<file path="config.mk">
export PLATFORM = ihp-sg13g2
export DESIGN_NAME = seq_shift_unit
export DESIGN_NICKNAME = d
export VERILOG_FILES = /design/src/rtl/seq_shift_unit.sv
export SDC_FILE = /design/constraint.sdc
export NUM_CORES = 1
export LEC_CHECK = 0
export BUFFER_PORTS_ARGS = -buffer_cell sg13g2_buf_2
export CORE_UTILIZATION = 40
export DETAILED_ROUTE_END_ITERATION = 10
export GPL_ROUTABILITY_DRIVEN = 0
export GPL_TIMING_DRIVEN = 0
export PLACE_DENSITY_LB_ADDON = 0.3
export SLEW_MARGIN = 15
export SYNTH_ARGS = -nofsm -noshare
export SYNTH_HDL_FRONTEND = slang
export SYNTH_SLANG_ARGS = --single-unit
</file>
<file path="constraint.sdc">
create_clock -name clk -period 1.5 [get_ports clk]
set_input_delay 0.075 -clock clk [delete_from_list [all_inputs] [get_ports clk]]
set_output_delay 0.075 -clock clk [all_outputs]
set_load 0.01 [all_outputs]
</file>
<file path="src/rtl/seq_shift_unit.sv">
// seq_shift_unit: multi-cycle 32-bit shifter, one bit position per clock.
// Drop-in multi-cycle counterpart of the combinational shift module; same
// operand / amount / type / direction encoding, plus start/busy/done handshake.
//
// Ports:
//   clk           rising-edge clock
//   rst           synchronous active-high reset
//   start         request, sampled only in IDLE
//   Input         operand, captured on the accepting edge
//   Shift_Amount  shift distance 0..31, captured on the accepting edge
//   Type          0 = logical, 1 = arithmetic
//   Direction     0 = left, 1 = right
//   Output        registered result, updated only on entry to DONE
//   busy          high in SHIFT and DONE
//   done          one-cycle pulse, high exactly in DONE
module seq_shift_unit #(
    parameter int unsigned WIDTH = 32,
    parameter int unsigned AMT_W = 5
) (
    input  logic             clk,
    input  logic             rst,
    input  logic             start,
    input  logic [WIDTH-1:0] Input,
    input  logic [AMT_W-1:0] Shift_Amount,
    input  logic             Type,
    input  logic             Direction,
    output logic [WIDTH-1:0] Output,
    output logic             busy,
    output logic             done
);

    typedef enum logic [1:0] {
        IDLE  = 2'd0,
        SHIFT = 2'd1,
        DONE  = 2'd2
    } state_t;

    state_t           state_q, state_d;
    logic [WIDTH-1:0] work_q, work_d;
    logic [AMT_W-1:0] cnt_q, cnt_d;
    logic             typ_q, typ_d;
    logic             dir_q, dir_d;
    logic [WIDTH-1:0] out_q, out_d;
    logic             busy_q, busy_d;
    logic             done_q, done_d;
    logic [WIDTH-1:0] shifted;

    // One-position shift of the working register; arithmetic left equals logical left.
    always_comb begin
        if (dir_q) begin
            shifted = {typ_q & work_q[WIDTH-1], work_q[WIDTH-1:1]};
        end else begin
            shifted = {work_q[WIDTH-2:0], 1'b0};
        end
    end

    // State register and datapath registers.
    always_ff @(posedge clk) begin
        if (rst) begin
            state_q <= IDLE;
            work_q  <= '0;
            cnt_q   <= '0;
            typ_q   <= 1'b0;
            dir_q   <= 1'b0;
            out_q   <= '0;
            busy_q  <= 1'b0;
            done_q  <= 1'b0;
        end else begin
            state_q <= state_d;
            work_q  <= work_d;
            cnt_q   <= cnt_d;
            typ_q   <= typ_d;
            dir_q   <= dir_d;
            out_q   <= out_d;
            busy_q  <= busy_d;
            done_q  <= done_d;
        end
    end

    // Next-state and next-datapath logic; busy/done are registered from the next state.
    always_comb begin
        state_d = state_q;
        work_d  = work_q;
        cnt_d   = cnt_q;
        typ_d   = typ_q;
        dir_d   = dir_q;
        out_d   = out_q;

        case (state_q)
            IDLE: begin
                if (start) begin
                    work_d = Input;
                    cnt_d  = Shift_Amount;
                    typ_d  = Type;
                    dir_d  = Direction;
                    if (Shift_Amount != '0) begin
                        state_d = SHIFT;
                    end else begin
                        // Zero amount: result is the operand itself.
                        state_d = DONE;
                        out_d   = Input;
                    end
                end
            end
            SHIFT: begin
                work_d = shifted;
                cnt_d  = cnt_q - AMT_W'(1);
                if (cnt_q == AMT_W'(1)) begin
                    state_d = DONE;
                    out_d   = shifted;
                end
            end
            DONE: begin
                state_d = IDLE;
            end
            default: begin
                state_d = IDLE;
            end
        endcase

        busy_d = (state_d == SHIFT) || (state_d == DONE);
        done_d = (state_d == DONE);
    end

    assign Output = out_q;
    assign busy   = busy_q;
    assign done   = done_q;

endmodule

</file>
Word level (Yosys, flattened, before mapping)
Index checks and enable logic that the tools add are counted.

Magnitude comparators: 0. Add/sub/neg operators: 1. Shift operators: 0. Bitwise operators: 1. $mul: 0. Reduce and logical (&&, ||, !) cells: 7. Multiplexer cells: 13. Eq/ne operators: 7. Divide/modulo/power cells: 0.

Operators by type and width (number): two-way mux 32 bit (5); case mux 32 bit (2 select lines) (2); case mux 5 bit (2 select lines) (1); two-way mux 2 bit (3); != test 2 bit, second input constant (3); equality test 5 x 1 -> 1 bit, second input constant (1); two-way mux 5 bit (1); nonzero test 5 bit (1); subtractor 5 x 1 -> 5 bit, second input constant (1); equality test 2 x 1 -> 1 bit, second input constant (2); case mux 2 bit (2 select lines) (1); AND reduction 2 bit (2); AND reduction 4 bit (1); equality test 2 bit, second input constant (1); zero test 2 bit (1); nonzero test 2 bit (1); AND 1 bit (1); logical OR 1 bit (1).

Memories: 0. Bits in read-only memories: 0. Logic and storage cells: 37. Bits in latches: 0. Register bits: 75. Output and inout bits: 34. RAM bits: 0.

Longest topological paths before layout
Gate-level depths: netlist of run 1.

Word-level depth: 6. Mapped depth: 7. Mapped depth without buffers: 4.

Least setup slack after synthesis of run 1
OpenSTA, ideal clock, no wires.

Kind: flip-flop to flip-flop. From: register state_q[0]. To: register out_q[0] (netlist: Output[0]). Stages on the path, launching flop included: 8. Library setup time: 0.120 ns. Required time: 1.380 ns. Arrival time: 0.890 ns. Slack: 0.490 ns. Period minus slack after synthesis: 1.010 ns. Cell sequence: dfrbpq_1 > buf_8 > nor2b_2 > nand3_1 > buf_2 > buf_4 > a221oi_1 > nand2b_1.

Longest elaborated chain between the ends: 3. Elaborated cells between the ends (all ways): 8. Classes of those cells: eq/ne (4); mux (1); reduce/logical (3).

RTL lines: from (decl) (line 38) `state_t state_q, state_d;`; from (signal assigned) (line 69) `state_q <= state_d;`; equality test 2 x 1 -> 1 bit / zero test 2 bit (equally long branches) (line 89) `case (state_q)`; != test 2 bit (no source line) / nonzero test 2 bit (equally long branches); AND reduction 4 bit (no source line); to (signal assigned) (line 74) `out_q <= out_d;`; to (decl) (line 43) `logic [WIDTH-1:0] out_q, out_d;`.

Parallel ways exist; a longest one is shown, timed or not. A chain may end at the register's enable or synchronous reset.

Final worst setup path of run 1
From: register state_q[0]. To: register out_q[26] (netlist: Output[26]).

Same word-level chain as after synthesis.

==> results of run 1 <==
[routing by layer]
| layer | vias up | track usage, % | routed length, µm |
|---|---|---|---|
| Metal1 | 2081 | - | - |
| Metal2 | 1786 | 20.5 | 9450 |
| Metal3 | 93 | 12.3 | 7590 |
| Metal4 | 0 | 0.119 | 431 |
| Metal5 | - | 0 | 0 |
[area by class of cell]
class,instances,area (µm²),area share [%]
clock inverter,6,32.7,0.330
sequential,74,3630,36.6
clock buffer,17,392,3.96
tie,74,537,5.42
timing repair buffer,128,1220,12.3
buffer,47,484,4.89
inverter,6,32.7,0.330
multi-input combinational,335,3580,36.1
[how the worst max path moves through the flow]
stage                     startpoint                       to  cells after the start
2_1_floorplan  state_q[0]$_SDFF_PP0_   Output[0]$_SDFFE_PP0P_                      7
3_3_place_gp         Shift_Amount[3]  Output[26]$_SDFFE_PP0P_                      7
3_5_place_dp   state_q[0]$_SDFF_PP0_  Output[18]$_SDFFE_PP0P_                     10
4_1_cts        state_q[0]$_SDFF_PP0_  Output[18]$_SDFFE_PP0P_                     10
5_1_grt        state_q[0]$_SDFF_PP0_  Output[26]$_SDFFE_PP0P_                      9
6_report       state_q[0]$_SDFF_PP0_  Output[26]$_SDFFE_PP0P_                      9
[flip-flops by register name (all words and copies together) (netlist names)]
| signal | count |
|---|---|
| cnt_q | 5 |
| typ_q | 1 |
| state_q | 2 |
| work_q | 32 |
| busy | 1 |
| dir_q | 1 |
| Output | 32 |
[cells by family (layout without fill, tap and decap cells)]
group | after synthesis | in the layout | synth area share, %
AO/OA/AOI/OAI | 111 | 111 | 16.9
AND/OR/NAND/NOR | 187 | 187 | 21.0
buffers and inverters | 53 | 204 | 6.21
other | 1 | 74 | 0.0944
multiplexers | 37 | 37 | 8.73
flip-flops | 74 | 74 | 47.2
[critical path, stage by stage (launching register included)]
cell and delay, ns:
dfrbpq_1 0.19, buf_8 0.07, buf_4 0.10, nor2b_2 0.15, nand3_1 0.12, buf_4 0.13
buf_4 0.09, buf_2 0.12, a221oi_1 0.20, nand2b_1 0.11
[power by group]
part	total (mW)	internal (mW)	switching (mW)
clock network	1.36	0.815	0.548
registers	2.86	2.81	0.0504
logic	0.605	0.292	0.313
[synth_stat cells, types with 2 or more instances]
cell,instances
a221oi_1,32
nand2_1,93
buf_4,4
o21ai_1,7
a21o_1,30
nand2b_1,31
mux2_1,37
and2_1,5
nand3_1,5
buf_8,2
and3_1,2
a21oi_1,41
nor2_1,5
buf_2,23
nor2b_1,3
nand4_1,30
buf_1,18
dfrbpq_1,74
nor3_1,6
inv_1,6
[through the flow]
step / TNS (ns) / hold slack [ns] / cells / total power [mW] / instance area, µm²
after floorplan: 0 / 0.242 / 536 / 3.25 / 8220
after global placement: 0 / 0.286 / 610 / 3.40 / 8890
after detailed placement: -5.79 / 0.290 / 652 / 3.45 / 9190
after CTS: 0 / 0.000671 / 686 / 4.84 / 9810
after global routing: 0 / 0.00133 / 687 / 5.02 / 9900
final: 0 / 0.0209 / 687 / 4.83 / 9900
[repair_timing]
action,in CTS,in global routing
pin swaps,2,6
endpoints found under the setup margin,46,43
gates resized for setup,8,16
hold endpoints to repair,13,1
setup buffers,1,0
hold buffers,10,1
==> impl_metrics.env, run 1 <==
export IMPL_period_needed_ns=1.40
export IMPL_grt_start_max_net_pins=17
export IMPL_post_route_drc_count=0
export IMPL_worstPathRequired_ns=1.72
export IMPL_slew_headroom_pct=89.7
export IMPL_dieArea_um2=30100
export IMPL_numCtsBuffers=17
export IMPL_wl_mm=17.5
export IMPL_timing_fmax_ghz=0.717
export IMPL_cts_root_buf="buf_4"
export IMPL_firstDrtPassIters=4
export IMPL_syn_cell_area_um2=7690
export IMPL_vias=3960
export IMPL_synth_main_ff_cell="dfrbpq_1"
export IMPL_die_h_um=174
export IMPL_pre_cts_slack_ns=-0.247
export IMPL_synth_avg_cell_area_um2=16.6
export IMPL_cts_sinks=74
export IMPL_drt_vias_per_instance=5.76
export IMPL_ys_warn_count=1
export IMPL_finalSetupViolations=0
export IMPL_whs_path_depth=4
export IMPL_n_tap_cell=0
export IMPL_io_buffers=74
export IMPL_synth_top_area_cell="dfrbpq_1"
export IMPL_r2r_slack_ns=0.10
export IMPL_arrival_ns=1.61
export IMPL_hold_path_class="in -> reg"
export IMPL_grt_pass1_wl_mm=27.8
export IMPL_slew_viol_final=0
export IMPL_drt_initial_drc_count=189
export IMPL_wire_per_inst_um=25.4
export IMPL_finalClockSkew_ns=0.00424
export IMPL_synth_area_leaders="dfrbpq_1 47%, nand2_1 8.8%, mux2_1 8.7%"
export IMPL_drive_gt1_share_pct=20.1
export IMPL_start_kind="register"
export IMPL_worstSetupPathType="reg -> reg"
export IMPL_cts_tree="built"
export IMPL_cap_violations=0
export IMPL_reg2reg_to="Output[26]$_SDFFE_PP0P_"
export IMPL_fin_util_pct=52.6
export IMPL_whs_endpoint="work_q[2]$_SDFFE_PP0P_"
export IMPL_drv_fanout=1
export IMPL_ios=76
export IMPL_syn_to_final_growth_pct=28.8
export IMPL_htreeDepth=4
export IMPL_layout_nets=725
export IMPL_worst_pin_slew_ns=0.259
export IMPL_critPathMaxFanout=8
export IMPL_grt_antenna_before_repair=0
export IMPL_period_share_pct=93.0
export IMPL_synth_seq_cells=74
export IMPL_peakVddDrop_uv=7500
export IMPL_rr_worst_depth=9
export IMPL_outcome="finished with violations"
export IMPL_yosysUniqueCellTypes=29
export IMPL_coreArea_um2=18800
export IMPL_syn_inst=463
export IMPL_rr_startpoint="state_q[0]$_SDFF_PP0_"
export IMPL_clk_pin_slew_ns=0.03
export IMPL_overflow=0
export IMPL_num_antenna_cells=0
export IMPL_finalWorstSetupSlack_ns=0.105
export IMPL_mostFrequentLayoutCell="buf_2"
export IMPL_post_dp_hpwl_mm=13.9
export IMPL_clock_tree_buffer_depth=2
export IMPL_rsz0062_at_grt="no"
export IMPL_mostFrequentLayoutCells="104 x buf_2, 93 x nand2_1, 74 x dfrbpq_1, 74 x tiehi, 46 x buf_1"
export IMPL_fp_row_count=36
export IMPL_yosysTopAreaCellShare_pct=47.2
export IMPL_hold_start="Input[2]"
export IMPL_fillCellCount=1106
export IMPL_die_w_um=174
export IMPL_start_util_pct=40.9
export IMPL_antenna_left=0
export IMPL_powerDensity_nw_per_um2=488
export IMPL_ys_seq_area_share_pct=47.2
export IMPL_grt_pass1_vias=4145
export IMPL_violations="max-fanout violations"
export IMPL_finalHoldViolCount=0
export IMPL_cp_end_kind="register"
export IMPL_clock_latency_ns=0.34
export IMPL_power_leakage_nw=606
export IMPL_grtUsageTotal_pct=7.98
Power figures use the tool's default switching activity.
==> inputs of run 2 (changes only) <==
--- a/config.mk
+++ b/config.mk
@@ -6,7 +6,9 @@
 export NUM_CORES = 1
 export LEC_CHECK = 0
 export BUFFER_PORTS_ARGS = -buffer_cell sg13g2_buf_2
-export CORE_UTILIZATION = 40
+export CORE_MARGIN = 18
+export CORE_UTILIZATION = 36
+export CTS_BUF_LIST = sg13g2_buf_8
 export DETAILED_ROUTE_END_ITERATION = 10
 export GPL_ROUTABILITY_DRIVEN = 0
 export GPL_TIMING_DRIVEN = 0
==> run 2 against run 1 <==
  * Utilization decreased by 6.3 points
  * The flow still finishes with violations (max-fanout violations)
  * Clock-buffer cell count unchanged
  * Clock power barely moved
  * Maximum frequency is 2.4% lower
  * Largest cell class unchanged
==> impl_metrics.env, run 2 (same netlist as run 1, synthesis figures left out) <==
export IMPL_fillCellCount=1293
export IMPL_hold_start="Shift_Amount[3]"
export IMPL_p_switching_uw=908
export IMPL_final_cell_area_um2=9690
export IMPL_grt_pass1_vias=4136
export IMPL_period_share_pct=95.3
export IMPL_comb_power_share_pct=11.9
export IMPL_cts_sinks=74
export IMPL_finalWorstSetupSlack_ns=0.0709
export IMPL_drt_initial_drc_count=190
export IMPL_wire_per_inst_um=26.0
export IMPL_clk_pin_slew_ns=0.03
export IMPL_worstPathRequired_ns=1.61
export IMPL_htreeDepth=4
export IMPL_grt_pass1_wl_mm=27.4
export IMPL_whs_endpoint="cnt_q[3]$_SDFFE_PP0P_"
export IMPL_vias=3935
export IMPL_cap_violations=0
export IMPL_powerDensity_nw_per_um2=498
export IMPL_arrival_ns=1.54
export IMPL_post_dp_hpwl_mm=14.2
export IMPL_sw_frac_of_total_pct=18.8
export IMPL_finalHoldViolCount=0
export IMPL_finalSetupViolations=0
export IMPL_rr_startpoint="state_q[0]$_SDFF_PP0_"
export IMPL_start_util_pct=36.8
export IMPL_grtUsageTotal_pct=7.27
export IMPL_place_area_um2=9190
export IMPL_rr_worst_depth=10
export IMPL_coreArea_um2=20900
export IMPL_hold_path_class="in -> reg"
export IMPL_power_leakage_nw=741
export IMPL_slew_headroom_pct=89.7
export IMPL_r2r_slack_ns=0.07
export IMPL_critPathMaxFanout=8
export IMPL_antenna_left=0
export IMPL_outcome="finished with violations"
export IMPL_slew_viol_final=0
export IMPL_mostFrequentLayoutCell="buf_2"
export IMPL_num_antenna_cells=0
export IMPL_worstSetupPathType="reg -> reg"
export IMPL_numCtsBuffers=17
export IMPL_mostFrequentLayoutCells="101 x buf_2, 93 x nand2_1, 74 x dfrbpq_1, 74 x tiehi, 53 x buf_1"
export IMPL_pre_cts_slack_ns=-0.213
export IMPL_seq_power_share_pct=59.4
export IMPL_start_kind="register"
export IMPL_layout_nets=715
export IMPL_ios=76
export IMPL_cp_end_kind="register"
export IMPL_internal_power_mw=3.92
export IMPL_overflow=0
export IMPL_timing_fmax_ghz=0.700
export IMPL_clock_latency_ns=0.23
export IMPL_fp_row_count=38
export IMPL_reg2reg_to="Output[15]$_SDFFE_PP0P_"
export IMPL_drive_gt1_share_pct=19.5
export IMPL_peakVddDrop_uv=7500
export IMPL_n_tap_cell=0
export IMPL_die_h_um=182
export IMPL_drt_vias_per_instance=5.81
export IMPL_syn_to_final_growth_pct=26.0
export IMPL_grt_antenna_before_repair=0
export IMPL_clockPowerShare_pct=28.7
export IMPL_clock_tree_buffer_depth=2
export IMPL_grt_start_max_net_pins=17
export IMPL_firstDrtPassIters=4
export IMPL_critPathLaunch="state_q[0]$_SDFF_PP0_"
export IMPL_cts_tree="built"
export IMPL_dieArea_um2=33200
export IMPL_drv_fanout=1
export IMPL_wl_mm=17.6
export IMPL_period_needed_ns=1.43
export IMPL_violations="max-fanout violations"
export IMPL_io_buffers=74
export IMPL_worst_pin_slew_ns=0.259
export IMPL_finalClockSkew_ns=0.00572
export IMPL_cts_root_buf="buf_8"
export IMPL_whs_path_depth=3
export IMPL_post_route_drc_count=0
export IMPL_fin_util_pct=46.4
export IMPL_die_w_um=182
run 2: cell types whose count changed in the layout (fill, tap and decap cells not counted):
cell,previous run,this run
dlygate4sd3_1,11,0
buf_8,21,19
buf_1,46,53
buf_4,10,9
buf_2,104,101
run 2: repair_timing:
item	4_1_cts	5_1_grt
gates resized for setup	5	9
setup buffers	1	1
setup endpoints to repair	37	42
hold buffers	0	0
pin swaps	1	3
cloned	0	0
run 2: area by class of cell:
cell class	instances	area (µm²)	share of cell area, %
Multi-Input combinational cell	335	3580	36.9
Tie cell	74	537	5.55
Inverter	6	32.7	0.337
Clock buffer	17	401	4.14
Timing Repair Buffer	118	1020	10.6
Clock inverter	6	32.7	0.337
Sequential cell	74	3630	37.4
Buffer	47	455	4.70
run 2: how the worst max path moves through the flow:
stage                               to  slack [ns]  depth (start not counted)
3_5_place_dp    Output[8]$_SDFFE_PP0P_       -0.21                         10
6_report       Output[15]$_SDFFE_PP0P_        0.07                         10
3_3_place_gp    Output[8]$_SDFFE_PP0P_        0.27                          7
2_1_floorplan   Output[0]$_SDFFE_PP0P_        0.49                          7
5_1_grt        Output[18]$_SDFFE_PP0P_       -0.01                          9
4_1_cts        Output[18]$_SDFFE_PP0P_       0.005                         10
run 2: worst max-delay path, stage by stage, from the launching register on:
cell and delay [ns]:
dfrbpq_1 0.19, buf_8 0.07, buf_4 0.10, nor2b_2 0.14, buf_8 0.10, buf_4 0.11
buf_2 0.11, buf_2 0.12, nand2_1 0.09, a221oi_1 0.16, nand2b_1 0.11
run 2: power groups by stage:
| stage | combinational, mW | clock, mW | sequential, mW |
|---|---|---|---|
| 2_1_floorplan | 0.377 | 0 | 2.88 |
| 3_3_place_gp | 0.519 | 0 | 2.89 |
| 3_5_place_dp | 0.557 | 0 | 2.89 |
| 4_1_cts | 0.564 | 1.41 | 2.87 |
| 5_1_grt | 0.633 | 1.48 | 2.87 |
| 6_report | 0.574 | 1.38 | 2.87 |
run 2: per-layer routing:
metal / GRT usage [%] / wire length [µm] / up-vias
Metal5: 0 / 0 / -
Metal4: 0.0951 / 547 / 0
Metal3: 11.0 / 7490 / 92
Metal2: 18.9 / 9580 / 1768
Metal1: - / - / 2075
run 2: stage by stage:
stage	total power [mW]	hold slack (ns)	cells	setup TNS [ns]
4_1_cts	4.84	0.0951	676	0
3_5_place_dp	3.45	0.292	652	-4.60
2_1_floorplan	3.25	0.242	536	0
6_report	4.82	0.105	677	0
3_3_place_gp	3.40	0.290	610	0
5_1_grt	4.99	0.0987	677	-0.0184
